**src/rtl/zoom_out.sv**
```systemverilog
// Streaming raster downscaler: reduces a WIDTH_IN x HEIGHT_IN 8-bit image by 2^k
// using either top-left decimation or 2^k x 2^k block averaging.
module zoom_out #(
    parameter int   WIDTH_IN  = 160,
    parameter int   HEIGHT_IN = 120,
    localparam int  XW        = $clog2(WIDTH_IN),
    localparam int  YW        = $clog2(HEIGHT_IN)
) (
    input  logic          clk,
    input  logic          reset,
    input  logic          flow_enabled,
    input  logic          algorithm_select,
    input  logic [1:0]    k,
    input  logic          sof,
    input  logic          in_valid,
    input  logic [7:0]    pix_in,
    output logic [7:0]    pix_out,
    output logic [XW-1:0] x_out,
    output logic [YW-1:0] y_out,
    output logic          out_valid,
    output logic          frame_done
);
    localparam int NCOL = WIDTH_IN / 2;
    localparam int CIW  = (NCOL > 1) ? $clog2(NCOL) : 1;
    localparam logic [XW-1:0] X_LAST = XW'(WIDTH_IN - 1);
    localparam logic [YW-1:0] Y_LAST = YW'(HEIGHT_IN - 1);

    typedef enum logic {S_IDLE, S_ACTIVE} state_e;

    state_e        state_q, state_d;
    logic [XW-1:0] xi_q, xi_d;
    logic [YW-1:0] yi_q, yi_d;
    logic [1:0]    k_q, k_d;
    logic          alg_q, alg_d;
    logic [10:0]   h_acc_q, h_acc_d;
    logic [13:0]   col_acc_q [NCOL];
    logic [13:0]   col_acc_d [NCOL];
    logic [7:0]    pix_out_q, pix_out_d;
    logic [XW-1:0] x_out_q, x_out_d;
    logic [YW-1:0] y_out_q, y_out_d;
    logic          out_valid_q, out_valid_d;
    logic          frame_done_q, frame_done_d;

    logic          take;
    logic [1:0]    k_eff;
    logic          alg_eff;
    logic [XW-1:0] x_cur;
    logic [YW-1:0] y_cur;
    logic [31:0]   f_m1, bx, by, lx, ly;
    logic          in_region;
    logic [CIW-1:0] col_idx;
    logic [10:0]   h_sum;
    logic [13:0]   v_sum;

    // A sof beat is pixel (0,0) of a new frame and uses the live k/algorithm inputs.
    always_comb begin
        take      = flow_enabled & in_valid & (sof | (state_q == S_ACTIVE));
        k_eff     = sof ? k : k_q;
        alg_eff   = sof ? algorithm_select : alg_q;
        x_cur     = sof ? '0 : xi_q;
        y_cur     = sof ? '0 : yi_q;
        f_m1      = (32'd1 << k_eff) - 32'd1;
        bx        = 32'(x_cur) >> k_eff;
        by        = 32'(y_cur) >> k_eff;
        lx        = 32'(x_cur) & f_m1;
        ly        = 32'(y_cur) & f_m1;
        in_region = (bx < 32'(WIDTH_IN >> k_eff)) && (by < 32'(HEIGHT_IN >> k_eff));
        col_idx   = (bx < 32'(NCOL)) ? CIW'(bx) : '0;
        h_sum     = ((lx == 32'd0) ? 11'd0 : h_acc_q) + {3'b000, pix_in};
        v_sum     = ((ly == 32'd0) ? 14'd0 : col_acc_q[col_idx]) + {3'b000, h_sum};
    end

    // NOTE: every combinational output is given a default first so no path infers a latch.
    always_comb begin
        state_d      = state_q;
        xi_d         = xi_q;
        yi_d         = yi_q;
        k_d          = k_q;
        alg_d        = alg_q;
        h_acc_d      = h_acc_q;
        col_acc_d    = col_acc_q;
        pix_out_d    = pix_out_q;
        x_out_d      = x_out_q;
        y_out_d      = y_out_q;
        out_valid_d  = 1'b0;
        frame_done_d = 1'b0;

        if (take) begin
            k_d     = k_eff;
            alg_d   = alg_eff;
            h_acc_d = h_sum;

            // Rows with ly = 0 overwrite col_acc, so a resync needs no explicit clear.
            if (alg_eff && (k_eff != 2'd0) && (lx == f_m1) && in_region)
                col_acc_d[col_idx] = v_sum;

            if (in_region) begin
                if ((!alg_eff || (k_eff == 2'd0)) && (lx == 32'd0) && (ly == 32'd0)) begin
                    out_valid_d = 1'b1;
                    pix_out_d   = pix_in;
                    x_out_d     = XW'(bx);
                    y_out_d     = YW'(by);
                end else if (alg_eff && (k_eff != 2'd0) && (lx == f_m1) && (ly == f_m1)) begin
                    out_valid_d = 1'b1;
                    pix_out_d   = 8'(v_sum >> {k_eff, 1'b0});
                    x_out_d     = XW'(bx);
                    y_out_d     = YW'(by);
                end
            end

            state_d = S_ACTIVE;
            if ((x_cur == X_LAST) && (y_cur == Y_LAST)) begin
                xi_d         = '0;
                yi_d         = '0;
                state_d      = S_IDLE;
                frame_done_d = 1'b1;
            end else if (x_cur == X_LAST) begin
                xi_d = '0;
                yi_d = y_cur + YW'(1);
            end else begin
                xi_d = x_cur + XW'(1);
                yi_d = y_cur;
            end
        end
    end

    // NOTE: sequential state uses non-blocking assignments so all flops update together.
    always_ff @(posedge clk or negedge reset) begin
        if (!reset) begin
            state_q      <= S_IDLE;
            xi_q         <= '0;
            yi_q         <= '0;
            k_q          <= '0;
            alg_q        <= 1'b0;
            h_acc_q      <= '0;
            pix_out_q    <= '0;
            x_out_q      <= '0;
            y_out_q      <= '0;
            out_valid_q  <= 1'b0;
            frame_done_q <= 1'b0;
            // NOTE: col_acc is a small flop array, so it is reset like any other state.
            for (int i = 0; i < NCOL; i++) col_acc_q[i] <= '0;
        end else begin
            state_q      <= state_d;
            xi_q         <= xi_d;
            yi_q         <= yi_d;
            k_q          <= k_d;
            alg_q        <= alg_d;
            h_acc_q      <= h_acc_d;
            pix_out_q    <= pix_out_d;
            x_out_q      <= x_out_d;
            y_out_q      <= y_out_d;
            out_valid_q  <= out_valid_d;
            frame_done_q <= frame_done_d;
            col_acc_q    <= col_acc_d;
        end
    end

    assign pix_out    = pix_out_q;
    assign x_out      = x_out_q;
    assign y_out      = y_out_q;
    assign out_valid  = out_valid_q;
    assign frame_done = frame_done_q;
endmodule

```
**config.mk**
```make
export PLATFORM = ihp-sg13g2
export DESIGN_NAME = zoom_out
export DESIGN_NICKNAME = d
export VERILOG_FILES = /design/src/rtl/zoom_out.sv
export SDC_FILE = /design/constraint.sdc
export NUM_CORES = 2
export LEC_CHECK = 0
export ABC_AREA = 1
export BUFFER_PORTS_ARGS = -buffer_cell sg13g2_buf_2
export CORE_ASPECT_RATIO = 0.75
export CORE_UTILIZATION = 49
export DETAILED_ROUTE_END_ITERATION = 8
export GPL_TIMING_DRIVEN = 0
export PLACE_DENSITY = 0.67
export RECOVER_POWER = 100
export SLEW_MARGIN = 20
export SYNTH_ARGS = -nofsm -noshare
export SYNTH_HDL_FRONTEND = slang
export SYNTH_SLANG_ARGS = --single-unit
```
**constraint.sdc**
```tcl
create_clock -name clk -period 4.1 [get_ports clk]
set_input_delay 0.615 -clock clk [delete_from_list [all_inputs] [get_ports clk]]
set_output_delay 0.615 -clock clk [all_outputs]
set_load 0.02 [all_outputs]
```
**ihp-sg13g2_excerpts/config.mk**
```make
# Some lines of ihp-sg13g2/config.mk
# A value set with ?= is a default, which the design's own settings replace.
export DONT_USE_CELLS += \
sg13g2_lgcp_1 \
sg13g2_sighold \
sg13g2_slgcp_1 \
sg13g2_dfrbp_2
export IO_PLACER_V ?= Metal2
export IO_PLACER_H ?= Metal3
export MIN_ROUTING_LAYER    ?= Metal2
export MAX_ROUTING_LAYER    ?= Metal5
```
**ihp-sg13g2_excerpts/tech.lef**
```lef
# Some lines of ihp-sg13g2/lef/sg13g2_tech.lef
LAYER Metal2
  TYPE ROUTING ;
  DIRECTION VERTICAL ;
  PITCH 0.48 ;
  WIDTH 0.20 ;
END Metal2
LAYER Metal3
  TYPE ROUTING ;
  DIRECTION HORIZONTAL ;
  PITCH 0.42 ;
  WIDTH 0.20 ;
END Metal3
LAYER Metal4
  TYPE ROUTING ;
  DIRECTION VERTICAL ;
  PITCH 0.48 ;
  WIDTH 0.20 ;
END Metal4
LAYER Metal5
  TYPE ROUTING ;
  DIRECTION HORIZONTAL ;
  PITCH 0.42 ;
  WIDTH 0.20 ;
END Metal5
# Some lines of ihp-sg13g2/lef/sg13g2_stdcell.lef
SITE CoreSite
  CLASS CORE ;
  SIZE 0.48 BY 3.78 ;
END CoreSite
```
**ihp-sg13g2_excerpts/setRC.tcl**
```tcl
# Some lines of ihp-sg13g2/setRC.tcl
# kohm/um and pF/um, for estimates until the routed wires are extracted.
set_layer_rc -layer Metal2 -resistance 2.53519E-03 -capacitance 1.69121E-04
set_layer_rc -layer Metal3 -resistance 1.54329E-03 -capacitance 1.82832E-04
set_layer_rc -layer Metal4 -resistance 6.31424E-04 -capacitance 1.66454E-04
set_layer_rc -layer Metal5 -resistance 6.84051E-04 -capacitance 8.57431E-05
set_wire_rc -signal -resistance 2.07259E-03 -capacitance 1.73072E-04
set_wire_rc -clock -resistance 2.48603E-03 -capacitance 1.44812E-04
```
**ihp-sg13g2_excerpts/cells.lib**
```liberty
/* Excerpt of the cell library that the flow read, with its values unchanged. It holds, for a
   selection of cell families, the type with the most total area after synthesis. It also covers
   part of the worst setup path after synthesis. Delay tables are given for some arcs of that path.
   The other tables are samples, cut to their first index points. Other cells, attributes and tables
   are omitted. */
/* ihp-sg13g2/lib/sg13g2_stdcell_typ_1p20V_25C.lib */
library (sg13g2_stdcell_typ_1p20V_25C) {
  delay_model : table_lookup;
  capacitive_load_unit (1,pf);
  leakage_power_unit : "1pW";
  time_unit : "1ns";
  voltage_unit : "1V";
  nom_temperature : 25;
  nom_voltage : 1.2;
  operating_conditions (sg13g2_stdcell_typ_1p20V_25C) {
    process : 1;
    temperature : 25;
    voltage : 1.2;
  }
  lu_table_template (TIMING_DELAY_7x7ds1) {
    variable_1 : input_net_transition;
    variable_2 : total_output_net_capacitance;
  }
  power_lut_template (passive_POWER_7x1ds1) {
    variable_1 : input_transition_time;
  }
  cell (sg13g2_buf_4) {
    area : 14.5152;
    pin (X) {
      direction : "output";
      function : "A";
      timing () {
        related_pin : "A";
        timing_sense : positive_unate;
        timing_type : combinational;
        cell_rise (TIMING_DELAY_7x7ds1) {
          index_1 ("0.0186, 0.0966, 0.174, 0.3294, 0.6408, 1.263, 2.5074");
          index_2 ("0.001, 0.0936, 0.156, 0.2592, 0.432, 0.72, 1.2");
          values ( \
            "0.0708627, 0.146472, 0.190494, 0.262318, 0.382614, 0.582578, 0.915767", \
            "0.112562, 0.189354, 0.233147, 0.305124, 0.425221, 0.625319, 0.958699", \
            "0.142069, 0.221334, 0.264958, 0.336668, 0.456993, 0.657009, 0.989728", \
            "0.186016, 0.270647, 0.313167, 0.384914, 0.504516, 0.704125, 1.03711", \
            "0.250398, 0.343617, 0.387176, 0.458528, 0.576566, 0.774763, 1.10751", \
            "0.343592, 0.452729, 0.497676, 0.567669, 0.685707, 0.882699, 1.21466", \
            "0.476174, 0.609273, 0.659483, 0.731131, 0.84833, 1.04444, 1.3752" \
          );
        }
      }
    }
    pin (A) {
      direction : "input";
      capacitance : 0.00370215;
    }
  }
  cell (sg13g2_dfrbpq_1) {
    area : 48.9888;
    cell_leakage_power : 510.516;
    pin (Q) {
      direction : "output";
      function : "IQ";
    }
    pin (CLK) {
      direction : "input";
      capacitance : 0.00276968;
      internal_power () {
        rise_power (passive_POWER_7x1ds1) {
          index_1 ("0.0186, 0.0966");
          values ( \
            "0.0110468, 0.0106605" \
          );
        }
      }
    }
    pin (D) {
      direction : "input";
      capacitance : 0.00141962;
    }
    pin (RESET_B) {
      direction : "input";
      capacitance : 0.00508666;
    }
    ff (IQ,IQN) {
      clear : "RESET_B'";
      clocked_on : "CLK";
      next_state : "D";
    }
  }
  cell (sg13g2_nand2_1) {
    area : 7.2576;
    cell_leakage_power : 81.2456;
    pin (Y) {
      direction : "output";
      function : "!(A*B)";
    }
    pin (A) {
      direction : "input";
      capacitance : 0.00288593;
    }
    pin (B) {
      direction : "input";
      capacitance : 0.00297812;
    }
  }
  cell (sg13g2_nand2_2) {
    area : 10.8864;
    pin (Y) {
      direction : "output";
      function : "!(A*B)";
      timing () {
        related_pin : "A";
        timing_sense : negative_unate;
        timing_type : combinational;
        cell_fall (TIMING_DELAY_7x7ds1) {
          index_1 ("0.0186, 0.0966, 0.174, 0.3294, 0.6408, 1.263, 2.5074");
          index_2 ("0.001, 0.0468, 0.078, 0.1296, 0.216, 0.36, 0.6");
          values ( \
            "0.027759, 0.128487, 0.194985, 0.3049, 0.488909, 0.795165, 1.30555", \
            "0.0486642, 0.169885, 0.237191, 0.347275, 0.531201, 0.837848, 1.34838", \
            "0.0604594, 0.205843, 0.277278, 0.388975, 0.572965, 0.879277, 1.39052", \
            "0.0763355, 0.262417, 0.345925, 0.467489, 0.655471, 0.962134, 1.4726", \
            "0.099341, 0.346731, 0.452737, 0.598365, 0.809961, 1.12933, 1.64114", \
            "0.131764, 0.467953, 0.607116, 0.796369, 1.05556, 1.42464, 1.97195", \
            "0.178595, 0.631576, 0.82412, 1.07624, 1.41814, 1.88283, 2.53313" \
          );
        }
      }
    }
    pin (A) {
      direction : "input";
      capacitance : 0.00559162;
    }
    pin (B) {
      direction : "input";
      capacitance : 0.00571313;
    }
  }
  cell (sg13g2_o21ai_1) {
    area : 9.072;
    cell_leakage_power : 126.64;
    pin (Y) {
      direction : "output";
      function : "!((A1+A2)*B1)";
    }
    pin (A1) {
      direction : "input";
      capacitance : 0.00337155;
    }
    pin (A2) {
      direction : "input";
      capacitance : 0.0033406;
    }
    pin (B1) {
      direction : "input";
      capacitance : 0.00320963;
    }
  }
}
```
* The excerpt's cells in the synthesized netlist
Instances and area:
- dfrbpq_1 | count 1175, area of all instances 57561.8 um2
- nand2_1 | count 1115, area of all instances 8092.2 um2
- o21ai_1 | count 789, area of all instances 7157.8 um2
- buf_4 | count 63, area of all instances 914.5 um2
- nand2_2 | count 30, area of all instances 326.6 um2
- other types (32) | count 2661, area of all instances 25776.4 um2
- total | count 5833, area of all instances 99829.3 um2

* Cell delays on the worst setup path before layout
OpenSTA, ideal clock, no wires.
Launch: path type input port to flip-flop, arrival at the input port 0.6150 ns
Arcs:
- buf_16 | pins A to X, transitions fall to fall, slew at the input 0.0000 ns, load 0.0508 pF, arc delay 0.0631 ns, arrival at the output 0.6781 ns
- o21ai_1 | pins A1 to Y, transitions fall to rise, slew at the input 0.0248 ns, load 0.0087 pF, arc delay 0.1232 ns, arrival at the output 0.8013 ns
- buf_8 | pins A to X, transitions rise to rise, slew at the input 0.1218 ns, load 0.0524 pF, arc delay 0.1223 ns, arrival at the output 0.9236 ns
- nand2_1 | pins A to Y, transitions rise to fall, slew at the input 0.0433 ns, load 0.0058 pF, arc delay 0.0586 ns, arrival at the output 0.9822 ns
- nand3_1 | pins B to Y, transitions fall to rise, slew at the input 0.0526 ns, load 0.0039 pF, arc delay 0.0505 ns, arrival at the output 1.0327 ns
- buf_4 | pins A to X, transitions rise to rise, slew at the input 0.0431 ns, load 0.0150 pF, arc delay 0.0954 ns, arrival at the output 1.1281 ns
- nand2_2 | pins A to Y, transitions rise to fall, slew at the input 0.0334 ns, load 0.0112 pF, arc delay 0.0550 ns, arrival at the output 1.1831 ns
- nand3_1 | pins A to Y, transitions fall to rise, slew at the input 0.0542 ns, load 0.0087 pF, arc delay 0.0614 ns, arrival at the output 1.2445 ns
- buf_8 | pins A to X, transitions rise to rise, slew at the input 0.0606 ns, load 0.0346 pF, arc delay 0.0895 ns, arrival at the output 1.3340 ns
- nor3_2 | pins C to Y, transitions rise to fall, slew at the input 0.0324 ns, load 0.0084 pF, arc delay 0.0350 ns, arrival at the output 1.3691 ns
- buf_8 | pins A to X, transitions fall to fall, slew at the input 0.0465 ns, load 0.0424 pF, arc delay 0.0910 ns, arrival at the output 1.4600 ns
- buf_16 | pins A to X, transitions fall to fall, slew at the input 0.0321 ns, load 0.0343 pF, arc delay 0.0755 ns, arrival at the output 1.5355 ns
- [9 not listed]
- a22oi_1 | pins A1 to Y, transitions fall to rise, slew at the input 0.0376 ns, load 0.0031 pF, arc delay 0.0735 ns, arrival at the output 2.3635 ns
- nand4_1 | pins D to Y, transitions rise to fall, slew at the input 0.0678 ns, load 0.0030 pF, arc delay 0.1150 ns, arrival at the output 2.4785 ns
- a221oi_1 | pins A2 to Y, transitions fall to rise, slew at the input 0.0778 ns, load 0.0030 pF, arc delay 0.1594 ns, arrival at the output 2.6379 ns
- a21oi_1 | pins A1 to Y, transitions rise to fall, slew at the input 0.1087 ns, load 0.0117 pF, arc delay 0.1243 ns, arrival at the output 2.7622 ns
- a21oi_1 | pins A1 to Y, transitions fall to rise, slew at the input 0.0982 ns, load 0.0121 pF, arc delay 0.1419 ns, arrival at the output 2.9041 ns
- nand2_2 | pins B to Y, transitions rise to fall, slew at the input 0.1283 ns, load 0.0057 pF, arc delay 0.0751 ns, arrival at the output 2.9792 ns
- nand2_1 | pins A to Y, transitions fall to rise, slew at the input 0.0415 ns, load 0.0052 pF, arc delay 0.0422 ns, arrival at the output 3.0213 ns
- xor2_1 | pins B to X, transitions rise to rise, slew at the input 0.0383 ns, load 0.0039 pF, arc delay 0.0992 ns, arrival at the output 3.1206 ns
- buf_4 | pins A to X, transitions rise to rise, slew at the input 0.0635 ns, load 0.0174 pF, arc delay 0.1083 ns, arrival at the output 3.2289 ns
- buf_8 | pins A to X, transitions rise to rise, slew at the input 0.0364 ns, load 0.0513 pF, arc delay 0.0842 ns, arrival at the output 3.3131 ns
- buf_4 | pins A to X, transitions rise to rise, slew at the input 0.0394 ns, load 0.0353 pF, arc delay 0.1101 ns, arrival at the output 3.4232 ns
- o21ai_1 | pins A2 to Y, transitions rise to fall, slew at the input 0.0523 ns, load 0.0014 pF, arc delay 0.0513 ns, arrival at the output 3.4744 ns
At the end point: arrival 3.4744 ns, required time 3.9736 ns, slack 0.4991 ns

==> metrics <==
status=finished, violations left; failing checks=fanout limit, setup timing; critical path peak fanout=8; Via density=7.989; IO Pins=approximately 40; critical path capture point type=flip-flop; first-pass GRT wire length=524000 um; Syn Nets=5849; number of global-route vias before repair=approximately 52000; initial antenna violation count=4; final period utilization=141.1%; GPL Wtd Cong=slightly below 0.6; relative slew slack=between 60 and 70%; Synth Cell Area=0.09985 sq mm; slew at the pin closest to its max-slew limit=0.8362 ns; drt total wl=between 300000 and 400000 um; Hold Path Class=flip-flop to flip-flop; routed wl Metal4=roughly 50000 um; port buffer count=39; Worst Setup EP=col_acc_q[138]$_DFFE_PN0P_; CP most frequent cell=buf_1; total grt overflow=0; r2r worst-path depth=32; Metal2 WL=around 140000 um; later-pin clock latency in the skew report=0.44 ns; Initial Util=just under 50%; synth warn=1; Die X=556.2 um; clock input transition at the sequential cells of the worst setup and hold paths=around 0.02 ns; Die Span Y=425.9 um; area occupied by multi-input gates=0.03449 sq mm; CP startpoint=sof; clk sinks=~1200; TritonCTS Buffers=196; GRT Total Usage=20.92%; leading register cell type out of synthesis=dfrbpq_1; CTS HTree Levels=5; setup violators final=1030; Cell variety after synth=37; Metal3 wire len=between 150000 and 200000 um; largest net degree at the start of global routing=17; CTS Hold Bufs=0; Leak Pwr=about 6000 nW; WP data arrival=roughly 6.1 ns; Max Slew Vio Count=0; RSZ-0062 raised after global routing=true; Final Non-Filler Cells=6941; WHS=0.2897 ns; setup ws final=-1.683 ns; detailed placement HPWL=301700 um; wire per inst=57.47 um; n_taps=0; pwr dens=258.9 mW/mm^2; core area=~0.20 sq mm; pre-CTS setup slack=-8.598 ns; CTS tree=done; Fin. Hold Viols=0; Placed Instances=around 6600; number of nets in the final layout=6928; Via Count=55452; required time of the critical path=4.40 ns; CP max stage delay=0.43 ns; ANT nets after route=0; maxcap violations=0; Setup Skew=0.01853 ns; fmax=172.9 MHz; #FFs+latches synth=1175; CTS max path bufs=4; row count=just over 100; max-fanout violation count=7; syn_area_per_cell=17.12 sq um; maximum vdd drop=10.66 mV; P&R area growth vs syn=23.15%; register area share after synthesis=57.66%; # DRC=0; Crit Path Class=primary input to flip-flop; setup tns final=-1237.02 ns; Layout fillers=9930; Initial DRC Count=6438; startpoint types=primary input; reg2reg setup slack=-1.65 ns; Cells after Synth=about 5800; total chip power=roughly 0.032 W; CTS Root Cell=buf_16; DIE AREA=0.2369 sq mm; share of layout cells above drive strength 1=16.20%; drt pass-1 iters=5; Worst R2R Start=k_q[1]$_DFFE_PN0P_; Slowest-stage cell, CP=buf_1; register area=0.05757 sq mm; worst reg2reg endpoint=col_acc_q[138]$_DFFE_PN0P_; Final min period=5.783 ns
worst max-delay path, delay by kind of cell:
kind / cells / cell delay, ns
and+or+nand+nor: 8 / 0.98
buffers and inverters: 20 / 3.69
AOI/OAI and AO/OA: 4 / 0.75
cell usage after synthesis, types with 2 or more instances:
master / count / share of area [%]
a21o_1: 9 / 0.11
buf_4: 63 / 0.92
nor4_1: 2 / 0.022
buf_1: 345 / 2.5
nand2_1: 1115 / 8.1
and4_1: 5 / 0.073
inv_4: 6 / 0.065
nor3_2: 7 / 0.11
a21oi_2: 40 / 0.58
nand3b_1: 4 / 0.051
nand2b_1: 16 / 0.15
dfrbpq_1: 1175 / 58
nor2b_1: 32 / 0.29
and2_1: 44 / 0.40
nand2_2: 30 / 0.33
buf_8: 92 / 2.2
xor2_1: 5 / 0.073
nor3_1: 10 / 0.091
buf_2: 55 / 0.50
or2_1: 3 / 0.027
nor2_1: 609 / 4.4
xnor2_1: 13 / 0.19
inv_8: 5 / 0.091
nor2_2: 15 / 0.16
o21ai_1: 789 / 7.2
inv_1: 124 / 0.68
inv_2: 6 / 0.044
buf_16: 22 / 1.0
a221oi_1: 19 / 0.28
mux2_1: 8 / 0.15
a22oi_1: 453 / 4.9
nand3_1: 117 / 1.1
a21oi_1: 500 / 4.5
nand4_1: 92 / 1.0
layer usage:
metal	part of all wire, %	global-route usage [%]
Metal2	34	39.32
Metal3	47	36.61
Metal5	6.3	3.668
Metal4	13	4.096
layout make-up:
| type | count | area share, % |
|---|---|---|
| Clock inverter | 1 | 0.004427 |
| Clock buffer | 209 | 7.710 |
| Buffer | 575 | 7.393 |
| Timing Repair Buffer | 883 | 9.209 |
| Antenna cell | 17 | 0.07526 |
| Sequential cell | 1175 | 46.82 |
| Inverter | 141 | 0.7393 |
| Multi-Input combinational cell | 3940 | 28.05 |
timing repair:
action | in CTS | in global routing
setup buffers | 107 | 42
endpoints found under the setup margin | 1123 | 1159
pin swaps | 51 | 51
gates resized for setup | 585 | 517
cell usage in the layout (no fill, tap or decap), types with 9 or more instances in the layout:
| master | n |
|---|---|
| nor2_1 | 603 |
| nor3_1 | 9 |
| nand2_2 | 39 |
| a21oi_1 | 485 |
| buf_8 | 159 |
| inv_4 | 10 |
| nor2_2 | 21 |
| buf_2 | 294 |
| o21ai_1 | 789 |
| buf_16 | 355 |
| nand3_1 | 117 |
| nand2b_1 | 14 |
| and2_1 | 43 |
| inv_1 | 120 |
| a21o_1 | 9 |
| dfrbpq_1 | 1172 |
| a221oi_1 | 19 |
| nor2b_1 | 29 |
| buf_1 | 702 |
| nand2_1 | 1106 |
| a21oi_2 | 55 |
| nand4_1 | 92 |
| xnor2_1 | 13 |
| buf_4 | 157 |
| antennanp | 17 |
| a22oi_1 | 453 |
how the worst min path moves through the flow:
stage	from	depth (start not counted)	slack, ns	endpoint
5_1_grt	col_acc_q[433]$_DFFE_PN0P_	2	0.30	col_acc_q[433]$_DFFE_PN0P_
4_1_cts	col_acc_q[433]$_DFFE_PN0P_	2	0.29	col_acc_q[433]$_DFFE_PN0P_
6_report	col_acc_q[311]$_DFFE_PN0P_	2	0.29	col_acc_q[311]$_DFFE_PN0P_
3_3_place_gp	col_acc_q[312]$_DFFE_PN0P_	2	0.28	col_acc_q[312]$_DFFE_PN0P_
2_1_floorplan	yi_q[3]$_DFFE_PN0P_	1	0.26	frame_done$_DFF_PN0_
3_5_place_dp	col_acc_q[433]$_DFFE_PN0P_	2	0.28	col_acc_q[433]$_DFFE_PN0P_
flip-flops by register name, indices dropped and copies added (netlist names):
register,count
h_acc_q,11
pix_out,8
k_q,2
out_valid,1
x_out,8
state_q,1
col_acc_q,1120
alg_q,1
y_out,7
yi_q,7
frame_done,1
xi_q,8
kinds of logic (layout without fill, tap and decap cells):
| kind of cell | Yosys count | in the layout | synth area share, % |
|---|---|---|---|
| DFF | 1175 | 1175 | 57.66 |
| other | 0 | 17 | 0 |
| and+or+nand+nor | 2104 | 2104 | 16.35 |
| xor gates and xnor gates | 18 | 18 | 0.2617 |
| AOI/OAI and AO/OA | 1810 | 1810 | 17.61 |
| muxes | 8 | 8 | 0.1454 |
| buffers and inverters | 718 | 1809 | 7.973 |
report_power, final:
part | total, W | internal (W) | switching (W)
Clock | 0.0113 | 0.00742 | 0.00383
Sequential | 0.0160 | 0.0159 | 0.000102
Combinational | 0.00460 | 0.00150 | 0.00309
through the flow:
stage	util (%)	area (sq um)
after floorplan	-	99850
after global placement	49.42	100200
after detailed placement	52.02	105500
after CTS	59.51	120700
after global routing	60.61	122900
final	60.64	123000
(Power assumes the default switching activity.)
